`src/rtl/uart_pkg.sv`:
```
// Shared types and constants for the UART receive path.
// Imported by the oversampled receiver and its sampler.
package uart_pkg;

  typedef enum logic [2:0] {
    IDLE,
    START,
    DATA,
    PARITY,
    STOP,
    WAIT_HI
  } rx_state_e;

  localparam int OVERSAMPLE_DEF = 16;

  localparam bit PAR_EVEN = 1'b0;
  localparam bit PAR_ODD  = 1'b1;

endpackage

```
`src/rtl/uart_rx_sampler.sv`:
```
// RX line synchronizer, TICK-gated bit-phase counter and 2-of-3 vote.
// Counter parks at 1 while not running so the start-detect tick is cnt 0.
import uart_pkg::*;

module uart_rx_sampler #(
  parameter int OVERSAMPLE = OVERSAMPLE_DEF,
  parameter int CW = $clog2(OVERSAMPLE)
) (
  input  logic          CLK,
  input  logic          RESETN,
  input  logic          TICK,
  input  logic          RXD,
  input  logic          run,
  output logic          rxs,
  output logic [CW-1:0] cnt,
  output logic          vote,
  output logic          sample_done
);

  localparam int M = OVERSAMPLE / 2;

  logic [1:0]    sync_q, sync_d;
  logic [CW-1:0] cnt_q, cnt_d;
  logic          s0_q, s0_d;
  logic          s1_q, s1_d;

  assign rxs = sync_q[1];
  assign cnt = cnt_q;

  always_comb begin
    sync_d = {sync_q[0], RXD};
    cnt_d  = cnt_q;
    s0_d   = s0_q;
    s1_d   = s1_q;
    if (TICK) begin
      if (!run)
        cnt_d = CW'(1);
      else if (cnt_q == CW'(OVERSAMPLE - 1))
        cnt_d = '0;
      else
        cnt_d = cnt_q + 1'b1;
      if (cnt_q == CW'(M - 1)) s0_d = rxs;
      if (cnt_q == CW'(M))     s1_d = rxs;
    end
  end

  assign vote = (s0_q & s1_q) | (s0_q & rxs) | (s1_q & rxs);
  assign sample_done = TICK && run && (cnt_q == CW'(M + 1));

  always_ff @(posedge CLK) begin
    if (!RESETN) begin
      sync_q <= 2'b11;
      cnt_q  <= '0;
      s0_q   <= 1'b1;
      s1_q   <= 1'b1;
    end else begin
      sync_q <= sync_d;
      cnt_q  <= cnt_d;
      s0_q   <= s0_d;
      s1_q   <= s1_d;
    end
  end

endmodule

```
`src/rtl/uart_rx_os.sv`:
```
// 16x oversampled UART receiver with parity, framing/break detection
// and a valid/ready output holding one word plus an overrun pulse.
import uart_pkg::*;

module uart_rx_os #(
  parameter int DATA_BITS  = 8,
  parameter int OVERSAMPLE = OVERSAMPLE_DEF,
  parameter bit PARITY_EN  = 1'b1,
  parameter bit PARITY_ODD = PAR_EVEN
) (
  input  logic                 CLK,
  input  logic                 RESETN,
  input  logic                 TICK,
  input  logic                 RXD,
  output logic [DATA_BITS-1:0] DOUT,
  output logic                 DVALID,
  input  logic                 DREADY,
  output logic                 PERR,
  output logic                 FERR,
  output logic                 OVR,
  output logic                 BRK,
  output logic                 BUSY
);

  localparam int CW = $clog2(OVERSAMPLE);
  localparam int IW = $clog2(DATA_BITS);

  rx_state_e            state_q, state_d;
  logic [IW-1:0]        idx_q, idx_d;
  logic [DATA_BITS-1:0] shreg_q, shreg_d;
  logic                 par_q, par_d;
  logic [DATA_BITS-1:0] dout_q, dout_d;
  logic                 dvalid_q, dvalid_d;
  logic                 perr_q, perr_d;
  logic                 ferr_q, ferr_d;
  logic                 ovr_q, ovr_d;
  logic                 brk_q, brk_d;

  logic          rxs, vote, sample_done, run, last;
  logic [CW-1:0] cnt;
  logic          deliver, ferr_new, perr_new, accept;

  assign run = (state_q == START) || (state_q == DATA) ||
               (state_q == PARITY) || (state_q == STOP);

  uart_rx_sampler #(
    .OVERSAMPLE (OVERSAMPLE)
  ) u_sampler (
    .CLK         (CLK),
    .RESETN      (RESETN),
    .TICK        (TICK),
    .RXD         (RXD),
    .run         (run),
    .rxs         (rxs),
    .cnt         (cnt),
    .vote        (vote),
    .sample_done (sample_done)
  );

  assign last     = TICK && (cnt == CW'(OVERSAMPLE - 1));
  assign accept   = dvalid_q && DREADY;
  assign perr_new = PARITY_EN &&
                    (par_q != ((^shreg_q) ^ PARITY_ODD));

  always_comb begin
    state_d  = state_q;
    idx_d    = idx_q;
    shreg_d  = shreg_q;
    par_d    = par_q;
    deliver  = 1'b0;
    ferr_new = 1'b0;
    brk_d    = 1'b0;
    unique case (state_q)
      IDLE: begin
        if (TICK && !rxs) begin
          state_d = START;
          par_d   = 1'b0;
        end
      end
      START: begin
        if (sample_done && vote) begin
          state_d = IDLE;
        end else if (last) begin
          state_d = DATA;
          idx_d   = '0;
        end
      end
      DATA: begin
        if (sample_done) shreg_d[idx_q] = vote;
        if (last) begin
          if (idx_q == IW'(DATA_BITS - 1))
            state_d = PARITY_EN ? PARITY : STOP;
          else
            idx_d = idx_q + 1'b1;
        end
      end
      PARITY: begin
        if (sample_done) par_d = vote;
        if (last) state_d = STOP;
      end
      STOP: begin
        // Decided at mid-bit so the next start edge is never missed
        if (sample_done) begin
          if (vote) begin
            deliver = 1'b1;
            state_d = IDLE;
          end else if (shreg_q == '0 && !par_q) begin
            brk_d   = 1'b1;
            state_d = WAIT_HI;
          end else begin
            deliver  = 1'b1;
            ferr_new = 1'b1;
            state_d  = WAIT_HI;
          end
        end
      end
      WAIT_HI: begin
        if (TICK && rxs) state_d = IDLE;
      end
      default: state_d = IDLE;
    endcase
  end

  always_comb begin
    dout_d   = dout_q;
    dvalid_d = dvalid_q;
    perr_d   = perr_q;
    ferr_d   = ferr_q;
    ovr_d    = 1'b0;
    if (deliver && (!dvalid_q || accept)) begin
      dout_d   = shreg_q;
      perr_d   = perr_new;
      ferr_d   = ferr_new;
      dvalid_d = 1'b1;
    end else if (deliver) begin
      ovr_d = 1'b1;
    end else if (accept) begin
      dvalid_d = 1'b0;
    end
  end

  always_ff @(posedge CLK) begin
    if (!RESETN) begin
      state_q  <= IDLE;
      idx_q    <= '0;
      shreg_q  <= '0;
      par_q    <= 1'b0;
      dout_q   <= '0;
      dvalid_q <= 1'b0;
      perr_q   <= 1'b0;
      ferr_q   <= 1'b0;
      ovr_q    <= 1'b0;
      brk_q    <= 1'b0;
    end else begin
      state_q  <= state_d;
      idx_q    <= idx_d;
      shreg_q  <= shreg_d;
      par_q    <= par_d;
      dout_q   <= dout_d;
      dvalid_q <= dvalid_d;
      perr_q   <= perr_d;
      ferr_q   <= ferr_d;
      ovr_q    <= ovr_d;
      brk_q    <= brk_d;
    end
  end

  assign DOUT   = dout_q;
  assign DVALID = dvalid_q;
  assign PERR   = perr_q;
  assign FERR   = ferr_q;
  assign OVR    = ovr_q;
  assign BRK    = brk_q;
  assign BUSY   = (state_q != IDLE);

endmodule

```
`config.mk`:
```
export PLATFORM = ihp-sg13g2
export DESIGN_NAME = uart_rx_os
export DESIGN_NICKNAME = d
export VERILOG_FILES = /design/src/rtl/uart_pkg.sv /design/src/rtl/uart_rx_sampler.sv /design/src/rtl/uart_rx_os.sv
export SDC_FILE = /design/constraint.sdc
export NUM_CORES = 1
export LEC_CHECK = 0
export BUFFER_PORTS_ARGS = -buffer_cell sg13g2_buf_2
export CELL_PAD_IN_SITES_DETAIL_PLACEMENT = 1
export CELL_PAD_IN_SITES_GLOBAL_PLACEMENT = 1
export CORE_UTILIZATION = 29
export CTS_CLUSTER_DIAMETER = 200
export DETAILED_ROUTE_END_ITERATION = 12
export PLACE_DENSITY_LB_ADDON = 0.1
export SETUP_SLACK_MARGIN = 0.5
export SYNTH_ARGS = -nofsm -noshare
export SYNTH_HDL_FRONTEND = slang
export SYNTH_HIERARCHICAL = 1
export SYNTH_SLANG_ARGS = --single-unit
```
`constraint.sdc`:
```
create_clock -name CLK -period 2.65 [get_ports CLK]
set_input_delay 0.265 -clock CLK [delete_from_list [all_inputs] [get_ports CLK]]
set_output_delay 0.265 -clock CLK [all_outputs]
set_load 0.03 [all_outputs]
```
==> impl_metrics.ini, run 1 <==
[run_status]
status = completed

[placed_design]
place_hpwl_mm = 5.24
io_buffers = 18
gp_congestion = 0.436

[critical_path]
path_cells = nor2_1, xnor2_1, nand2_1, nor4_2, nand2_1, nor3_2, buf_1, nand3_1, a21oi_1
crit_top_cell = nand2_1
crit_cells = 9
ff2ff_setup_slack_ns = 0.78
cpLargestDelayFamily = simple AND/OR/NAND/NOR gates
regToRegEndpoint = DOUT[5]$_SDFFE_PN0P_
worst_setup_path_end_kind = flip-flop
crit_arrival_ns = 1.97
cp-startpoint = state_q[1]$_SDFFE_PN0P_
cp.buffers_inverters = 1
crit_path_end = DOUT[5]$_SDFFE_PN0P_
cp_max_fo = 8
critPathMaxStageDelay_ns = 0.25
timing.rr.start = state_q[1]$_SDFFE_PN0P_
critPathLaunchType = flip-flop
criticalPathCategory = reg -> reg
required_ns = 2.75
slowest_stage = dfrbpq_1
reg2reg_depth = 9

[clock_tree]
insertion_delay_ns = 0.23
cts_hold_buf = 0
numCtsBuffers = 9
clkSinkCount = 36
cts_tree = built
clock_path_buffers = 2
htreeDepth = 3
clk_pin_slew_ns = 0.04
root_buffer = buf_4

[floorplan]
die_h_um = 148
rows = 29
core_um2 = 12300
dieArea_um2 = 21900
die_x_um = 148
initial_core_util_pct = 30.0
n_tap_cell = 0
io_pins = 19

[yosys]
syn_area_per_cell_um2 = 16.2
synthXorXnorAreaFrac_pct = 3.93
synth.cell_area_um2 = 3690
synth_mux_area_share_pct = 5.40
synth-simple-area-share_pct = 28.5
ys.flop_type = dfrbpq_1
yosys.area.top_type = dfrbpq_1
ys_ff_latch = 36
synth-seq-area-share_pct = 47.7
synth_area_leaders = dfrbpq_1, mux2_1, a21oi_1, nand2_1, nand3_1
yosysTopAreaCellShare_pct = 47.7
syn_inst = 228
synthDistinctLibCells = 35
yosys-top-cells-count = dfrbpq_1, nand2_1, a21oi_1
synth_compound_area_share_pct = 9.43
synth_most_common_cell = dfrbpq_1
synth_comb_area_leader = simple AND/OR/NAND/NOR gates
yosys_warnings = 4

[drt]
drc_errors = 0
first_iter_violations = 98
ant_nets = 0
wl_mm = 6.84
routed-via-count = 1695
avgRoutedWirePerCell_um = 22.6
vias_per_cell = 5.59
dr.pass1.iters = 4

[power_and_ir_drop]
clkPwrFrac_pct = 22.2
pwr-share-comb_pct = 13.8
internal-power_w = 0.000939
irDropWorstVdd_v = 0.00362
finalPower_w = 0.00119
p_seq_share_pct = 64.0
leakagePower_nw = 486
switchingPower_w = 0.000247
p_per_area_nw_per_um2 = 276
swShare_pct = 20.8

[sta]
post-route-period-util_pct = 70.7
hold_viol = 0
setup_viol = 0
fin_crit_ns = 1.87
tns_ns = 0
grt_setup_unrepaired = no
slew_violations = 0
fmax_ghz = 0.534
drv_fanout = 0
skew_ns = 0.00549
worst_slew_pin_slew_ns = 0.299
relSlewSlack_pct = 88.1

[cells_and_area]
diodes = 0
register_area_um2 = 1760
nFillCells = 910
area_growth_pct = 16.5
nets = 306
drive_gt1_share_pct = 11.6
multi_input_area_um2 = 1760

[job]
cap_violations = 0

[worst_hold_path]
hold_path.class = in -> reg

[global_route]
grt_remaining_overflow = 0
track_usage_pct = 4.73
antenna_found_initial = 0
grt_pass1_wl_mm = 11.7
grt_pass1_vias = 1944
grt_max_degree = 9
## per-layer routing
layer | GRT usage, % | routed length (um) | up-vias
Metal3 | 7.49 | 3000 | 12
Metal2 | 11.9 | 3760 | 747
Metal4 | 0 | 87 | 0
Metal5 | 0 | 0 | -
Metal1 | - | - | 936
## power by group through the flow
stage | clock (W) | combinational, W | sequential (W)
floorplan | 0 | 0.000114 | 0.000765
detailed placement | 0 | 0.000153 | 0.000768
global route | 0.000307 | 0.000185 | 0.000760
finish | 0.000263 | 0.000164 | 0.000759
CTS | 0.000282 | 0.000154 | 0.000758
global placement | 0 | 0.000153 | 0.000768
## how the worst min path moves through the flow
stage	startpoint	to	slack, ns	cells after the start
after detailed placement	u_sampler/sync_q[0]$_SDFF_PN1_	u_sampler/sync_q[1]$_SDFF_PN1_	0.27	1
after global placement	u_sampler/sync_q[0]$_SDFF_PN1_	u_sampler/sync_q[1]$_SDFF_PN1_	0.26	1
after floorplan	u_sampler/sync_q[0]$_SDFF_PN1_	u_sampler/sync_q[1]$_SDFF_PN1_	0.25	1
after global routing	RXD	u_sampler/sync_q[0]$_SDFF_PN1_	0.19	2
final	RXD	u_sampler/sync_q[0]$_SDFF_PN1_	0.21	2
after CTS	RXD	u_sampler/sync_q[0]$_SDFF_PN1_	0.20	2
## worst reg2reg max path: cells and delay by family, from the launching register on
family                 cells  stage delay (ns)
XOR/XNOR                   1             0.22
buffers and inverters      1             0.21
AO/OA/AOI/OAI              1             0.08
AND/OR/NAND/NOR            6             1.00
flip-flops                 1             0.25
## layout make-up
| cell class | instances | area share (%) |
|---|---|---|
| Tie cell | 36 | 6.07 |
| Multi-Input combinational cell | 169 | 40.9 |
| Inverter | 12 | 1.56 |
| Timing Repair Buffer | 37 | 7.00 |
| Clock buffer | 9 | 3.04 |
| Clock inverter | 4 | 0.506 |
| Sequential cell | 36 | 41.0 |
## kinds of logic after synthesis
group	count (synthesis)
AO/OA/AOI/OAI	35
XOR/XNOR	10
buffers and inverters	21
flip-flops	36
multiplexers	11
other	2
AND/OR/NAND/NOR	113
## flip-flops by register name (all words and copies together) (netlist names)
signal            flops
BRK                   1
DOUT                  8
DVALID                1
FERR                  1
OVR                   1
PERR                  1
idx_q                 3
par_q                 1
shreg_q               8
state_q               3
u_sampler/cnt         4
u_sampler/s0_q        1
u_sampler/s1_q        1
u_sampler/sync_q      2
## cells in the final DEF, fill, tap and decap left out, types with 6 or more instances in the layout
cell type and count:
o21ai_1 10, buf_1 19, a21oi_1 17, dfrbpq_1 36, nor2b_1 6, mux2_1 11
xnor2_1 9, nor4_1 7, nand4_1 8, nand2_1 20, or2_1 7, buf_4 9
tiehi 36, nor2_1 13, and2_1 9, nand3_1 15, inv_1 15, nand2b_1 10
buf_2 18
## per-stage QoR
| stage | instance area [um^2] | setup slack, ns | utilization [%] | instances | hold slack [ns] |
|---|---|---|---|---|---|
| finish | 4300 | 0.778 | 35.0 | 303 | 0.211 |
| global route | 4300 | 0.521 | 35.0 | 303 | 0.193 |
| CTS | 4280 | 0.651 | 34.8 | 300 | 0.197 |
| detailed placement | 4120 | 0.501 | 33.5 | 287 | 0.269 |
| global placement | 4120 | 0.664 | 33.5 | 287 | 0.259 |
| floorplan | 3940 | 1.02 | - | 262 | 0.252 |
## what timing repair did
item	4_1_cts	5_1_grt
pin swaps	0	1
setup buffers	0	3
endpoints found under the setup margin	3	11
gates resized for setup	1	0
No activity file was read; power rests on OpenSTA's default activity.
==> inputs of run 2 (changes only) <==
clock period = 1.95 ns   (was 2.65 ns; I/O delays follow)
==> run 2 against run 1 <==
Net effect: die area is the same; highest routed layer unchanged; non-clock buffer count rose by 19; largest power group unchanged; combinational power increased by 51%.
==> impl_metrics.ini, run 2 (synthesized netlist as in run 1, its figures left out) <==
[run_status]
status = completed

[sta]
fmax_ghz = 0.697
grt_setup_unrepaired = yes
relSlewSlack_pct = 89.0
skew_ns = 0.00789
drv_fanout = 0
setup_viol = 0
slew_violations = 0
setup_slack_ns = 0.516
hold_viol = 0
worst_slew_pin_slew_ns = 0.277
tns_ns = 0
fin_crit_ns = 1.43
post-route-period-util_pct = 73.5

[floorplan]
die_x_um = 148
die_h_um = 148
io_pins = 19
dieArea_um2 = 21900
rows = 29
n_tap_cell = 0
initial_core_util_pct = 30.0
core_um2 = 12300

[global_route]
grt_max_degree = 9
metal4_usage_pct = 0
track_usage_pct = 4.82
antenna_found_initial = 0
grt_use_metal3_pct = 7.43
grt_pass1_wl_mm = 11.8
grt_remaining_overflow = 0
grt-busiest-layer = Metal2
grt_use_metal2_pct = 12.4
grt_pass1_vias = 1934

[clock_tree]
clkSinkCount = 36
numCtsBuffers = 9
clk_pin_slew_ns = 0.04
clock_path_buffers = 2
root_buffer = buf_4
htreeDepth = 3
insertion_delay_ns = 0.23
cts_tree = built
cts_hold_buf = 0

[critical_path]
cp-startpoint = state_q[0]$_SDFFE_PN0P_
crit_cells = 11
critPathMaxStageDelay_ns = 0.19
cpLargestDelayFamily = simple AND/OR/NAND/NOR gates
required_ns = 2.06
worst_setup_path_end_kind = flip-flop
crit_top_cell = nand2_1
ff2ff_setup_slack_ns = 0.52
critPathLaunchType = flip-flop
cp_max_fo = 3
criticalPathCategory = reg -> reg
path_cells = nor2_2, xnor2_1, nand2_1, nor4_2, buf_1, nand2_2, nor3_2, buf_2, nand4_1, mux2_1, nand2_1
crit_path_end = PERR$_SDFFE_PN0P_
reg2reg_depth = 11
regToRegEndpoint = PERR$_SDFFE_PN0P_
slowest_stage = dfrbpq_2
cp.buffers_inverters = 2
crit_arrival_ns = 1.54
timing.rr.start = state_q[0]$_SDFFE_PN0P_

[cells_and_area]
mostFrequentLayoutCells = tiehi, dfrbpq_1, buf_1, buf_2
layout_commonest_cell = tiehi
diodes = 0
area_growth_pct = 24.1
nFillCells = 910
final_cells = 325
nets = 325
drive_gt1_share_pct = 18.8
fin_util_pct = 37.2

[power_and_ir_drop]
finalPower_w = 0.00165
leakagePower_nw = 469
switchingPower_w = 0.000350
p_per_area_nw_per_um2 = 361
clkPwrFrac_pct = 23.0
irDropWorstVdd_v = 0.00355
swShare_pct = 21.1
internal-power_w = 0.00130
p_seq_share_pct = 62.1
pwr-share-comb_pct = 14.9

[placed_design]
io_buffers = 18
place_hpwl_mm = 5.23
post-place-ws_ns = 0.148
gp_congestion = 0.436
dp.cells = 289

[drt]
drc_errors = 0
routed-via-count = 1783
avgRoutedWirePerCell_um = 22.2
first_iter_violations = 60
dr.pass1.iters = 4
vias_per_cell = 5.49
ant_nets = 0
wl_mm = 7.23

[worst_hold_path]
hold_path.class = in -> reg

[job]
cap_violations = 0
[run 2: changes by cell type in the layout (fill, tap and decap cells not counted), sizes merged]
| cell | previous run | this run |
|---|---|---|
| buf | 46 | 68 |
[run 2: routing by layer]
layer / part of all wire, % / vias to the layer above / wire length (um)
Metal2: 57 / 784 / 4150
Metal1: - / 979 / -
Metal3: 41 / 20 / 2970
Metal5: 0 / - / 0
Metal4: 1.5 / 0 / 112
[run 2: what timing repair did]
item,CTS,global route
endpoints found under the setup margin,27,25
setup buffers,9,11
gates resized for setup,7,18
pin swaps,8,18
hold endpoints to repair,0,0
[run 2: worst min path at each step]
stage                                   startpoint                        endpoint  slack (ns)  cells after the start
detailed placement  u_sampler/sync_q[0]$_SDFF_PN1_  u_sampler/sync_q[1]$_SDFF_PN1_        0.26                      1
floorplan           u_sampler/sync_q[0]$_SDFF_PN1_  u_sampler/sync_q[1]$_SDFF_PN1_        0.25                      1
global route                                   RXD  u_sampler/sync_q[0]$_SDFF_PN1_        0.09                      2
finish                                         RXD  u_sampler/sync_q[0]$_SDFF_PN1_        0.12                      2
CTS                                            RXD  u_sampler/sync_q[0]$_SDFF_PN1_        0.10                      2
global placement    u_sampler/sync_q[0]$_SDFF_PN1_  u_sampler/sync_q[1]$_SDFF_PN1_        0.26                      1
[run 2: area by class of cell]
cell class	count	area [um^2]	share of cell area (%)
clock buffers	12	152	3.32
clock inverters	4	21.8	0.475
inverters	12	67.1	1.46
multi-input cells	169	1810	39.6
flip-flops and latches	36	1770	38.6
tie cells	36	261	5.70
repair buffers	56	499	10.9
[run 2: metrics by stage]
step	hold WS (ns)	cell area [um^2]
2_1_floorplan	0.252	4010
4_1_cts	0.105	4410
3_5_place_dp	0.261	4150
5_1_grt	0.0945	4580
6_report	0.123	4580
3_3_place_gp	0.258	4150
[run 2: power groups by stage]
| stage | clock network (W) | logic (W) | registers (W) |
|---|---|---|---|
| final | 0.000380 | 0.000247 | 0.00103 |
| after global routing | 0.000440 | 0.000277 | 0.00103 |
| after CTS | 0.000401 | 0.000235 | 0.00103 |
| after detailed placement | 0 | 0.000211 | 0.00105 |
| after global placement | 0 | 0.000214 | 0.00105 |
| after floorplan | 0 | 0.000164 | 0.00104 |
